File: config.mk
export PLATFORM = ihp-sg13g2
export DESIGN_NAME = sun_tracker_fsm
export DESIGN_NICKNAME = d
export VERILOG_FILES = /design/src/rtl/sun_tracker_fsm_pkg.sv /design/src/rtl/sun_tracker_fsm_tick_prescaler.sv /design/src/rtl/sun_tracker_fsm.sv
export SDC_FILE = /design/constraint.sdc
export NUM_CORES = 1
export LEC_CHECK = 0
export ABC_AREA = 1
export BUFFER_PORTS_ARGS = -buffer_cell sg13g2_buf_2
export CAP_MARGIN = 5
export CORE_MARGIN = 30
export CORE_UTILIZATION = 44
export CTS_CLUSTER_SIZE = 7
export DETAILED_ROUTE_END_ITERATION = 8
export SETUP_SLACK_MARGIN = 0.05
export SYNTH_ARGS = -nofsm -noshare
export SYNTH_HDL_FRONTEND = slang
export SYNTH_SLANG_ARGS = --single-unit
File: constraint.sdc
create_clock -name CLK -period 5.2 [get_ports CLK]
set_clock_uncertainty 0.15 [all_clocks]
set_input_delay 0 -clock CLK [delete_from_list [all_inputs] [get_ports CLK]]
set_output_delay 0 -clock CLK [all_outputs]
set_load 0.05 [all_outputs]
File: src/rtl/sun_tracker_fsm_pkg.sv
// Shared encodings for the sun tracker: FSM states and the direction-enable pair
// that feeds the servo driver buttons (bit 0 -> BTN_0, bit 1 -> BTN_1).
package sun_tracker_fsm_pkg;

  typedef enum logic [1:0] {
    StIdle  = 2'd0,
    StMove0 = 2'd1,
    StMove1 = 2'd2,
    StHold  = 2'd3
  } state_e;

  typedef logic [1:0] dir_t;

  localparam dir_t DirNone = 2'b00;
  localparam dir_t DirCw   = 2'b01;  // toward sensor A, position increments
  localparam dir_t DirCcw  = 2'b10;  // toward sensor B, position decrements

  localparam int unsigned PosW = 8;

  function automatic dir_t state_dir(input state_e st);
    dir_t dir;
    case (st)
      StMove0: dir = DirCw;
      StMove1: dir = DirCcw;
      default: dir = DirNone;
    endcase
    return dir;
  endfunction

endpackage

File: src/rtl/sun_tracker_fsm_tick_prescaler.sv
// Free-running prescaler: counts 0..TICK_DIV-1 and flags the wrap cycle as TICK.
module tick_prescaler #(
  parameter int unsigned TICK_DIV = 100000
) (
  input  logic CLK,
  input  logic RST,
  output logic TICK
);

  localparam int unsigned CntW = $clog2(TICK_DIV);
  localparam logic [CntW-1:0] CntLast = CntW'(TICK_DIV - 1);

  logic [CntW-1:0] cnt_q, cnt_d;

  always_comb begin
    TICK  = (cnt_q == CntLast);
    cnt_d = TICK ? '0 : cnt_q + 1'b1;
  end

  always_ff @(posedge CLK or posedge RST) begin
    if (RST) begin
      cnt_q <= '0;
    end else begin
      cnt_q <= cnt_d;
    end
  end

endmodule

File: src/rtl/sun_tracker_fsm.sv
// Per-axis sun-tracking decision stage: hysteretic LDR comparison driving the servo direction
// enables, with a tick-based position estimate, soft end-stops, move timeout and post-move hold.
module sun_tracker_fsm
  import sun_tracker_fsm_pkg::*;
#(
  parameter int unsigned DATA_W     = 12,
  parameter int unsigned THRESH     = 64,
  parameter int unsigned HYST       = 16,
  parameter int unsigned TICK_DIV   = 100000,
  parameter int unsigned POS_MAX    = 180,
  parameter int unsigned POS_INIT   = 90,
  parameter int unsigned MOVE_MAX   = 200,
  parameter int unsigned HOLD_TICKS = 50
) (
  input  logic              CLK,
  input  logic              RST,
  input  logic              SAMPLE_VALID,
  input  logic [DATA_W-1:0] LDR_A,
  input  logic [DATA_W-1:0] LDR_B,
  output logic              DIR_0,
  output logic              DIR_1,
  output logic [PosW-1:0]   POS,
  output logic              AT_LIMIT,
  output logic              TIMEOUT
);

  localparam int unsigned CntMax = (MOVE_MAX > HOLD_TICKS) ? MOVE_MAX : HOLD_TICKS;
  localparam int unsigned CntW   = $clog2(CntMax + 1);

  localparam logic signed [DATA_W:0] ThrS  = (DATA_W + 1)'(THRESH);
  localparam logic signed [DATA_W:0] HystS = (DATA_W + 1)'(HYST);
  localparam logic [PosW-1:0] PosMax  = PosW'(POS_MAX);
  localparam logic [PosW-1:0] PosInit = PosW'(POS_INIT);
  localparam logic [CntW-1:0] MoveMax  = CntW'(MOVE_MAX);
  localparam logic [CntW-1:0] HoldLast = CntW'(HOLD_TICKS - 1);

  logic                     tick;
  logic signed [DATA_W:0]   err;
  state_e                   state_q, state_d;
  logic [PosW-1:0]          pos_q, pos_d;
  logic [CntW-1:0]          cnt_q, cnt_d, cnt_step;
  dir_t                     dir_q, dir_d;
  logic                     timeout_q, timeout_d;
  logic                     at_limit_q, at_limit_d;
  logic                     end_stop, time_up, stop_req;

  tick_prescaler #(
    .TICK_DIV (TICK_DIV)
  ) u_tick_prescaler (
    .CLK  (CLK),
    .RST  (RST),
    .TICK (tick)
  );

  assign err = $signed({1'b0, LDR_A}) - $signed({1'b0, LDR_B});

  // Position/count stepping; the end-stop test uses the post-tick position so a tick
  // that lands on the limit ends the move in that same cycle.
  always_comb begin
    pos_d    = pos_q;
    cnt_step = cnt_q;
    end_stop = 1'b0;
    time_up  = 1'b0;
    stop_req = 1'b0;
    unique case (state_q)
      StMove0: begin
        if (tick) begin
          pos_d    = (pos_q < PosMax) ? pos_q + 8'd1 : pos_q;
          cnt_step = cnt_q + 1'b1;
        end
        end_stop = (pos_d == PosMax);
        time_up  = (cnt_step >= MoveMax);
        stop_req = SAMPLE_VALID && (err <= HystS);
      end
      StMove1: begin
        if (tick) begin
          pos_d    = (pos_q != '0) ? pos_q - 8'd1 : pos_q;
          cnt_step = cnt_q + 1'b1;
        end
        end_stop = (pos_d == '0);
        time_up  = (cnt_step >= MoveMax);
        stop_req = SAMPLE_VALID && (err >= -HystS);
      end
      StHold: begin
        if (tick) cnt_step = cnt_q + 1'b1;
      end
      default: cnt_step = '0;
    endcase
  end

  always_comb begin
    state_d = state_q;
    unique case (state_q)
      StIdle: begin
        if (SAMPLE_VALID) begin
          if (err > ThrS && pos_q < PosMax) begin
            state_d = StMove0;
          end else if (err < -ThrS && pos_q != '0) begin
            state_d = StMove1;
          end
        end
      end
      StMove0, StMove1: begin
        if (end_stop || time_up || stop_req) state_d = StHold;
      end
      StHold: begin
        if (tick && cnt_q == HoldLast) state_d = StIdle;
      end
      default: state_d = StIdle;
    endcase
  end

  // TIMEOUT only when the timeout is the winning exit cause.
  always_comb begin
    dir_d      = state_dir(state_d);
    timeout_d  = (state_q == StMove0 || state_q == StMove1) && time_up && !end_stop;
    cnt_d      = (state_d != state_q) ? '0 : cnt_step;
    at_limit_d = (pos_d == '0) || (pos_d == PosMax);
  end

  always_ff @(posedge CLK or posedge RST) begin
    if (RST) begin
      state_q    <= StIdle;
      pos_q      <= PosInit;
      cnt_q      <= '0;
      dir_q      <= DirNone;
      timeout_q  <= 1'b0;
      at_limit_q <= (PosInit == '0) || (PosInit == PosMax);
    end else begin
      state_q    <= state_d;
      pos_q      <= pos_d;
      cnt_q      <= cnt_d;
      dir_q      <= dir_d;
      timeout_q  <= timeout_d;
      at_limit_q <= at_limit_d;
    end
  end

  assign DIR_0    = dir_q[0];
  assign DIR_1    = dir_q[1];
  assign POS      = pos_q;
  assign AT_LIMIT = at_limit_q;
  assign TIMEOUT  = timeout_q;

endmodule

==> impl_results.md, run 1 <==
* Status: finished, final reports clean
* Initial antenna violation count at 0
* Sequential share of the synthesized area at 38.6%
* Worst path required time at between 5000 and 6000 ps
* Fin nets at 472
* Endpoints failing hold at 0
* Pins over their fanout limit at 0
* Pleak at 374 nW
* Post-Synthesis Cell Area at 4960 sq um
* Count of state elements after synthesis at 39
* Final setup fails at 0
* Routed Antenna Nets at 0
* # diodes at 0
* Primary FF master, synth: dfrbpq_1
* Detailed placement HPWL at 7.55 mm
* Routed WL at 9.18 mm
* MaxCap Viol Count at 0
* CP dominant cell by count: nand2_2
* Fraction of layout cells with a size suffix above 1 at around 17%
* Clk Latency, worst-skew pair at between 200 and 250 ps
* Die Width at around 170 um
* Clock Path Buffers at 2
* Max Fanout on Critical Path at 8
* Htree depth at 3
* Layout area overhead at 10.6%
* Rows at 28
* CP max stage cell: nand3_1
* Io pins at 39
* Die area at about 28000 sq um
* Clock Sinks at 39
* CTS Buf Count at 9
* DRC Markers at 0
* Largest net degree at the start of global routing at 9
* Vias in the first global route at 2517
* Yosys cell types at 31
* DR vias/cell at between 5 and 6
* Initial DRT Pass Iterations at 4
* Core ar. at between 10000 and 15000 sq um
* Clock root buffer: buf_4
* WL/cell at roughly 21 um
* Fillers at around 690
* CP Class: reg -> reg
* Port-buffer cells at 38
* Period minus WS final at approximately 2500 ps
* Total Power at roughly 790 uW
* Vias at approximately 2500
* Mapped Avg Cell Area at approximately 13 sq um
* CTS tree: done
* RSZ-0062 raised after global routing: false
* Die height at between 150 and 200 um
* CP bufs+invs at 1
* Crit path launch type: register
* Starting density of the core at approximately 44%
* Core Util, Final at 49.0%
* Worst setup EP type: register
* Worst hold-check path type: in -> reg
* Pins over their slew limit at 0
* Gr ovfl total at 0
* Slowest stage delay, CP at between 300 and 400 ps
* Routability congestion estimate from global placement at 0.497
* Period utilisation layout at between 40 and 50%
* Total negative slack at 0 ps
* Initial DRC count at 176
* Power Density at 144 nW/um^2
* Achievable Freq at 0.398 GHz
* Worst-path clk slew at roughly 40 ps
* Postcts setup bufs at 0
* Relative slew margins at 84.2%
* GRT Total Usage at 4.61%
* Synth warn at 1
* Arr. time, crit path at between 2000 and 2500 ps
* Slew @ Worst Pin at a little under 400 ps
* CTS resizes at 0
* Peak supply drop at 1020 uV
* Syn Inst Count at between 300 and 400
* Delay-heaviest family, CP: simple AND/OR/NAND/NOR gates
* Post-Syn Nets at approximately 420
* # Taps at 0
* CP Cell Sequence: nand2_2, nor2b_2, nand2_2, nor4_2, nand2_2, inv_4, nand2_2, nor2_2, nand2_2, nor2_2, nand2b_2, o21ai_1, nand3_1, and3_1, nor2_2, nand2_2, nand2_2, nand3_1, nor3_1
* First-pass GRT wire length at ~15 mm
[per-layer routing]
layer | global-route usage [%] | routed length [um] | vias to the layer above
Metal1 | - | - | 1392
Metal2 | 12.3 | 5130 | 1087
Metal3 | 6.78 | 3820 | 44
Metal4 | 0 | 231 | 0
Metal5 | 0 | 0 | -
[cells by family (layout without fill, tap and decap cells)]
group	after synthesis	in the layout	share of synthesized area [%]
compound gates	40	40	8.02
xor+xnor	27	27	7.91
buf+inv	63	117	7.32
flops	39	39	38.6
simple gates	221	221	38.2
[where the power goes]
| group | switching (mW) | internal [mW] |
|---|---|---|
| Combinational | 0.148 | 0.0662 |
| Sequential | 0.0155 | 0.431 |
| Clock | 0.0653 | 0.0639 |
| Total | 0.229 | 0.562 |
[cell usage after synthesis (8+ instances only)]
master    count  share of area (%)
a21oi_1      11                2.0
dfrbpq_1     39                 39
inv_1        58                6.4
nand2_1      69                 10
nand2_2      13                2.9
nand3_1      25                4.6
nor2_1       53                7.8
nor2b_1       9                1.6
nor3_1       17                3.1
nor4_1        8                1.8
o21ai_1      19                3.5
xnor2_1      17                5.0
xor2_1       10                2.9
[cell usage in the layout, fill, tap and decap left out, types with 2 or more instances in the layout]
cell / n
nor2_2: 5
nand4_1: 4
xnor2_1: 17
nor3_2: 3
a22oi_1: 5
nor3_1: 17
dfrbpq_1: 39
buf_2: 38
nand3_1: 25
nand3b_1: 2
nand2_1: 69
buf_4: 9
a221oi_1: 3
inv_1: 59
inv_2: 2
and2_1: 5
nand2_2: 13
buf_1: 7
xor2_1: 10
nor2b_1: 9
nor4_1: 8
a21oi_1: 11
o21ai_1: 19
nand2b_1: 4
nor2_1: 53
[state kept, by name, indices dropped and copies added (netlist names)]
name                    cells
TIMEOUT                     1
state_q                     2
cnt_q                       8
dir_q                       2
AT_LIMIT                    1
u_tick_prescaler.cnt_q     17
POS                         8
[worst reg2reg max path: cells and delay by family, from the launching register on]
family / cells / stage delay (ps)
AO/OA/AOI/OAI: 1 / 70
buffers and inverters: 1 / 80
flip-flops: 1 / 210
AND/OR/NAND/NOR: 17 / 1850
[path summary, 6_finish.rpt]
check	start	end	slack (ps)	cells after the start
worst min-delay path	SAMPLE_VALID	state_q[0]	20	6
max in group asynchronous	RST	state_q[0]	4040	5
min in group asynchronous	RST	u_tick_prescaler.cnt_q[5]	320	3
worst max-delay path	u_tick_prescaler.cnt_q[0]	cnt_q[3]	2690	19
worst min register to register	u_tick_prescaler.cnt_q[6]	u_tick_prescaler.cnt_q[6]	130	1
worst max register to register	u_tick_prescaler.cnt_q[0]	cnt_q[3]	2690	19
[through the flow]
stage / cells / setup WS (ps) / hold WS [ps] / area (sq um)
global route: 444 / 2460 / 29.5 / 5480
global placement: 433 / 2780 / 118 / 5330
finish: 444 / 2690 / 21.1 / 5480
CTS: 444 / 2690 / 6.12 / 5480
floorplan: 390 / 3150 / 108 / 4960
detailed placement: 433 / 2710 / 122 / 5330
[area by class of cell]
class	count	area (sq um)	area share [%]
flip-flops and latches	39	1910	34.9
multi-input cells	288	2680	48.9
clock inverters	1	5.44	0.0993
inverters	61	341	6.22
repair buffers	46	412	7.51
clock buffers	9	131	2.38
[repair_timing]
action	CTS	global route
hold buffers	1	0
hold endpoints to repair	5	0
endpoints found under the setup margin	0	0
Power figures use the tool's default switching activity.
==> inputs of run 2 (changes only) <==
Settings changed: ABC_AREA 1 to 0.
Clock period 5.2 ns to 2.1 ns, I/O delays scaled along.
==> run 2 against run 1 <==
The run now ends with setup timing unresolved. Register-to-register slack worse by 2800 ps. Die area grew 15%. Hold slack better by 12 ps. Flip-flop and latch count stayed put. Critical path depth grew 3. Via count is 36% higher. Worst setup slack lost 2800 ps. Cell count grew 22%. Routed wire length increased by 38%. Global-route usage is 0.46 points higher. Critical endpoint is now u_tick_prescaler.cnt_q[4]. Largest power group unchanged.
==> impl_results.md, run 2 <==
* Period minus WS final at 2190 ps (was 2510 ps)
* WL/cell at 23.3 um (was 20.7 um)
* Worst setup EP type: register (unchanged)
* Fraction of layout cells with a size suffix above 1 at 14.0% (was 16.9%)
* Starting density of the core at 44.5% (was 44.3%)
* Syn Inst Count at 453 (was 390)
* Total Power at 1.52 mW (was 791 uW)
* Worst path required time at 2050 ps (was 5130 ps)
* Layout area overhead at 12.7% (was 10.6%)
* Failing checks: setup timing
* Power Density at 219 nW/um^2 (was 144 nW/um^2)
* DRC Markers at 0 (unchanged)
* Yosys cell types at 35 (was 31)
* Primary FF master, synth: dfrbpq_1 (unchanged)
* Count of state elements after synthesis at 39 (unchanged)
* Core ar. at 13800 sq um (was 11200 sq um)
* Vias in the first global route at 3323 (was 2517)
* Worst hold-check path type: in -> reg (unchanged)
* Final worst slack at -86.9 ps (was 2690 ps)
* Htree depth at 3 (unchanged)
* Hold_sp: LDR_A[11] (was SAMPLE_VALID)
* Die Width at 178 um (was 166 um)
* Pleak at 454 nW (was 374 nW)
* Routed WL at 12.7 mm (was 9.18 mm)
* Relative slew margins at 88.7% (was 84.2%)
* Fillers at 851 (was 694)
* Largest net degree at the start of global routing at 9 (unchanged)
* Worst R2R End: u_tick_prescaler.cnt_q[4] (was cnt_q[3])
* Cell taking the most area after synthesis: dfrbpq_1 (unchanged)
* Most common cell after layout, fill and taps aside: buf_1 (was nand2_1)
* Final setup fails at 1 (was 0)
* CP Class: reg -> reg (unchanged)
* Reg area at 1920 sq um (was 1910 sq um)
* Clock root buffer: buf_4 (unchanged)
* Post-Synthesis Cell Area at 6160 sq um (was 4960 sq um)
* Area contributors post-synth: dfrbpq_1 (31%), xnor2_1 (5.9%), a221oi_1 (5.4%), nand2_1 (4.9%), nor2_1 (4.4%) (was dfrbpq_1 (39%), nand2_1 (10%), nor2_1 (7.8%), inv_1 (6.4%), xnor2_1 (5.0%))
* RSZ-0062 raised after global routing: true (was false)
* Arr. time, crit path at 2140 ps (was 2440 ps)
* Vias at 3431 (was 2523)
* Status: finished with violations (was finished, final reports clean)
* Fin nets at 570 (was 472)
* Endpoints failing hold at 0 (unchanged)
* DR vias/cell at 6.33 (was 5.68)
* Die height at 178 um (was 166 um)
* Routed Antenna Nets at 0 (unchanged)
* Post-synth top area share at 31.0% (was 38.6%)
* Worst-path clk slew at 50 ps (was 40 ps)
* GRT Total Usage at 5.07% (was 4.61%)
* Initial DRT Pass Iterations at 4 (unchanged)
* Sequential share of the synthesized area at 31.0% (was 38.6%)
* Top post-synthesis cells by count: nand2_1 (42), dfrbpq_1 (39), nor2_1 (37) (was nand2_1 (69), inv_1 (58), nor2_1 (53))
* Die area at 31800 sq um (was 27600 sq um)
* # Taps at 0 (unchanged)
* Post-Syn Nets at 480 (was 417)
* Slew @ Worst Pin at 282 ps (was 396 ps)
* Max Fanout on Critical Path at 3 (was 8)
* Peak supply drop at 2250 uV (was 1020 uV)
* Clock Path Buffers at 2 (unchanged)
* Detailed placement HPWL at 9.79 mm (was 7.55 mm)
* Reg2Reg Depth at 22 (was 19)
* Initial DRC count at 121 (was 176)
* Initial antenna violation count at 0 (unchanged)
* Clk Latency, worst-skew pair at 230 ps (about the same)
* # diodes at 0 (unchanged)
* Max reg flops at 17 (unchanged)
* Pins over their slew limit at 0 (unchanged)
* CTS Buf Count at 9 (unchanged)
* Achievable Freq at 0.457 GHz (was 0.398 GHz)
* Hold path endpoint: dir_q[1] (was state_q[0])
* Most frequent cells in the layout: buf_1 (56), nand2_1 (42), buf_2 (41) (was nand2_1 (69), inv_1 (59), nor2_1 (53))
* Pins over their fanout limit at 0 (unchanged)
* First-pass GRT wire length at 19.1 mm (was 14.9 mm)
* Reg with most FFs: u_tick_prescaler.cnt_q (unchanged)
* Routability congestion estimate from global placement at 0.504 (was 0.497)
* Synth warn at 1 (unchanged)
* Mapped Avg Cell Area at 13.6 sq um (was 12.7 sq um)
* Gr ovfl total at 0 (unchanged)
* Io pins at 39 (unchanged)
* Core Util, Final at 50.2% (was 49.0%)
* Crit path launch type: register (unchanged)
* CTS tree: done (unchanged)
* Rows at 31 (was 28)
* Worst hold stages at 5 (was 6)
* Total negative slack at -86.9 ps (was 0 ps)
* FF-to-FF setup slack at -90 ps (was 2690 ps)
* R2r startpoint: u_tick_prescaler.cnt_q[2] (was u_tick_prescaler.cnt_q[0])
* Top-count cell post-synth: nand2_1 (unchanged)
* Period utilisation layout at 104% (was 48.3%)
* Port-buffer cells at 38 (unchanged)
* Clock Sinks at 39 (unchanged)
* MaxCap Viol Count at 0 (unchanged)
* Multi-input gate area at 3850 sq um (was 2680 sq um)
[run 2: metal layers]
layer	part of all wire [%]	routed length (um)	global-route usage (%)
Metal5	0	0	0
Metal3	42	5320	8.02
Metal4	3.5	444	0.0424
Metal2	54	6890	12.7
[run 2: worst max path at each step]
stage                              start                         to  slack (ps)
2_1_floorplan  u_tick_prescaler.cnt_q[0]                   cnt_q[5]          70
3_3_place_gp   u_tick_prescaler.cnt_q[7]                   cnt_q[1]          50
3_5_place_dp   u_tick_prescaler.cnt_q[1]                   cnt_q[5]         -70
4_1_cts        u_tick_prescaler.cnt_q[1]                   cnt_q[5]          50
5_1_grt        u_tick_prescaler.cnt_q[2]  u_tick_prescaler.cnt_q[4]        -200
6_report       u_tick_prescaler.cnt_q[2]  u_tick_prescaler.cnt_q[4]         -90
[run 2: stage by stage]
step	worst slack [ps]	hold WS, ps	area, sq um	cells
2_1_floorplan	66.2	53.9	6160	453
4_1_cts	55.0	21.4	6720	515
3_5_place_dp	-72.2	127	6480	498
3_3_place_gp	49.2	127	6480	498
5_1_grt	-200	73.8	6940	542
6_report	-86.9	33.0	6940	542
[run 2: final cells by class]
cell class | instances | area share (%)
Timing Repair Buffer | 103 | 12.6
Multi-Input combinational cell | 360 | 55.4
Clock buffer | 9 | 1.88
Sequential cell | 39 | 27.7
Clock inverter | 1 | 0.0784
Inverter | 30 | 2.35
[run 2: cell families (layout without fill, tap and decap cells)]
family          Yosys count  in the layout  synth area share, %
flops                    39             39                 31.0
buf+inv                  54            143                 6.75
compound gates           83             83                 14.9
simple gates            233            233                 36.6
mux                       6              6                 1.77
xor+xnor                 38             38                 8.95
[run 2: critical path, cell delays in order (launching register included)]
cell and delay, ps:
dfrbpq_2 200, and4_2 190, buf_1 80, buf_1 70, buf_1 60, buf_1 70
buf_1 90, buf_1 80, buf_1 70, buf_1 70, buf_1 90, buf_1 90
buf_1 80, buf_1 70, buf_1 60, buf_1 60, buf_1 60, buf_1 60
buf_1 60, buf_1 70, buf_1 70, buf_1 80, xor2_1 100
[run 2: what timing repair did]
item	4_1_cts	5_1_grt
endpoints found under the hold margin	9	0
gates cloned	0	0
pin swaps	3	15
endpoints found under the setup margin	10	13
hold buffers	4	0
setup buffers	3	27
gates resized for setup	4	10
[run 2: power breakdown]
group / total, mW / internal (mW) / switching (mW)
clock network: 0.328 / 0.158 / 0.169
logic: 0.200 / 0.0840 / 0.116
registers: 0.989 / 0.989 / 0
total: 1.52 / 1.23 / 0.285
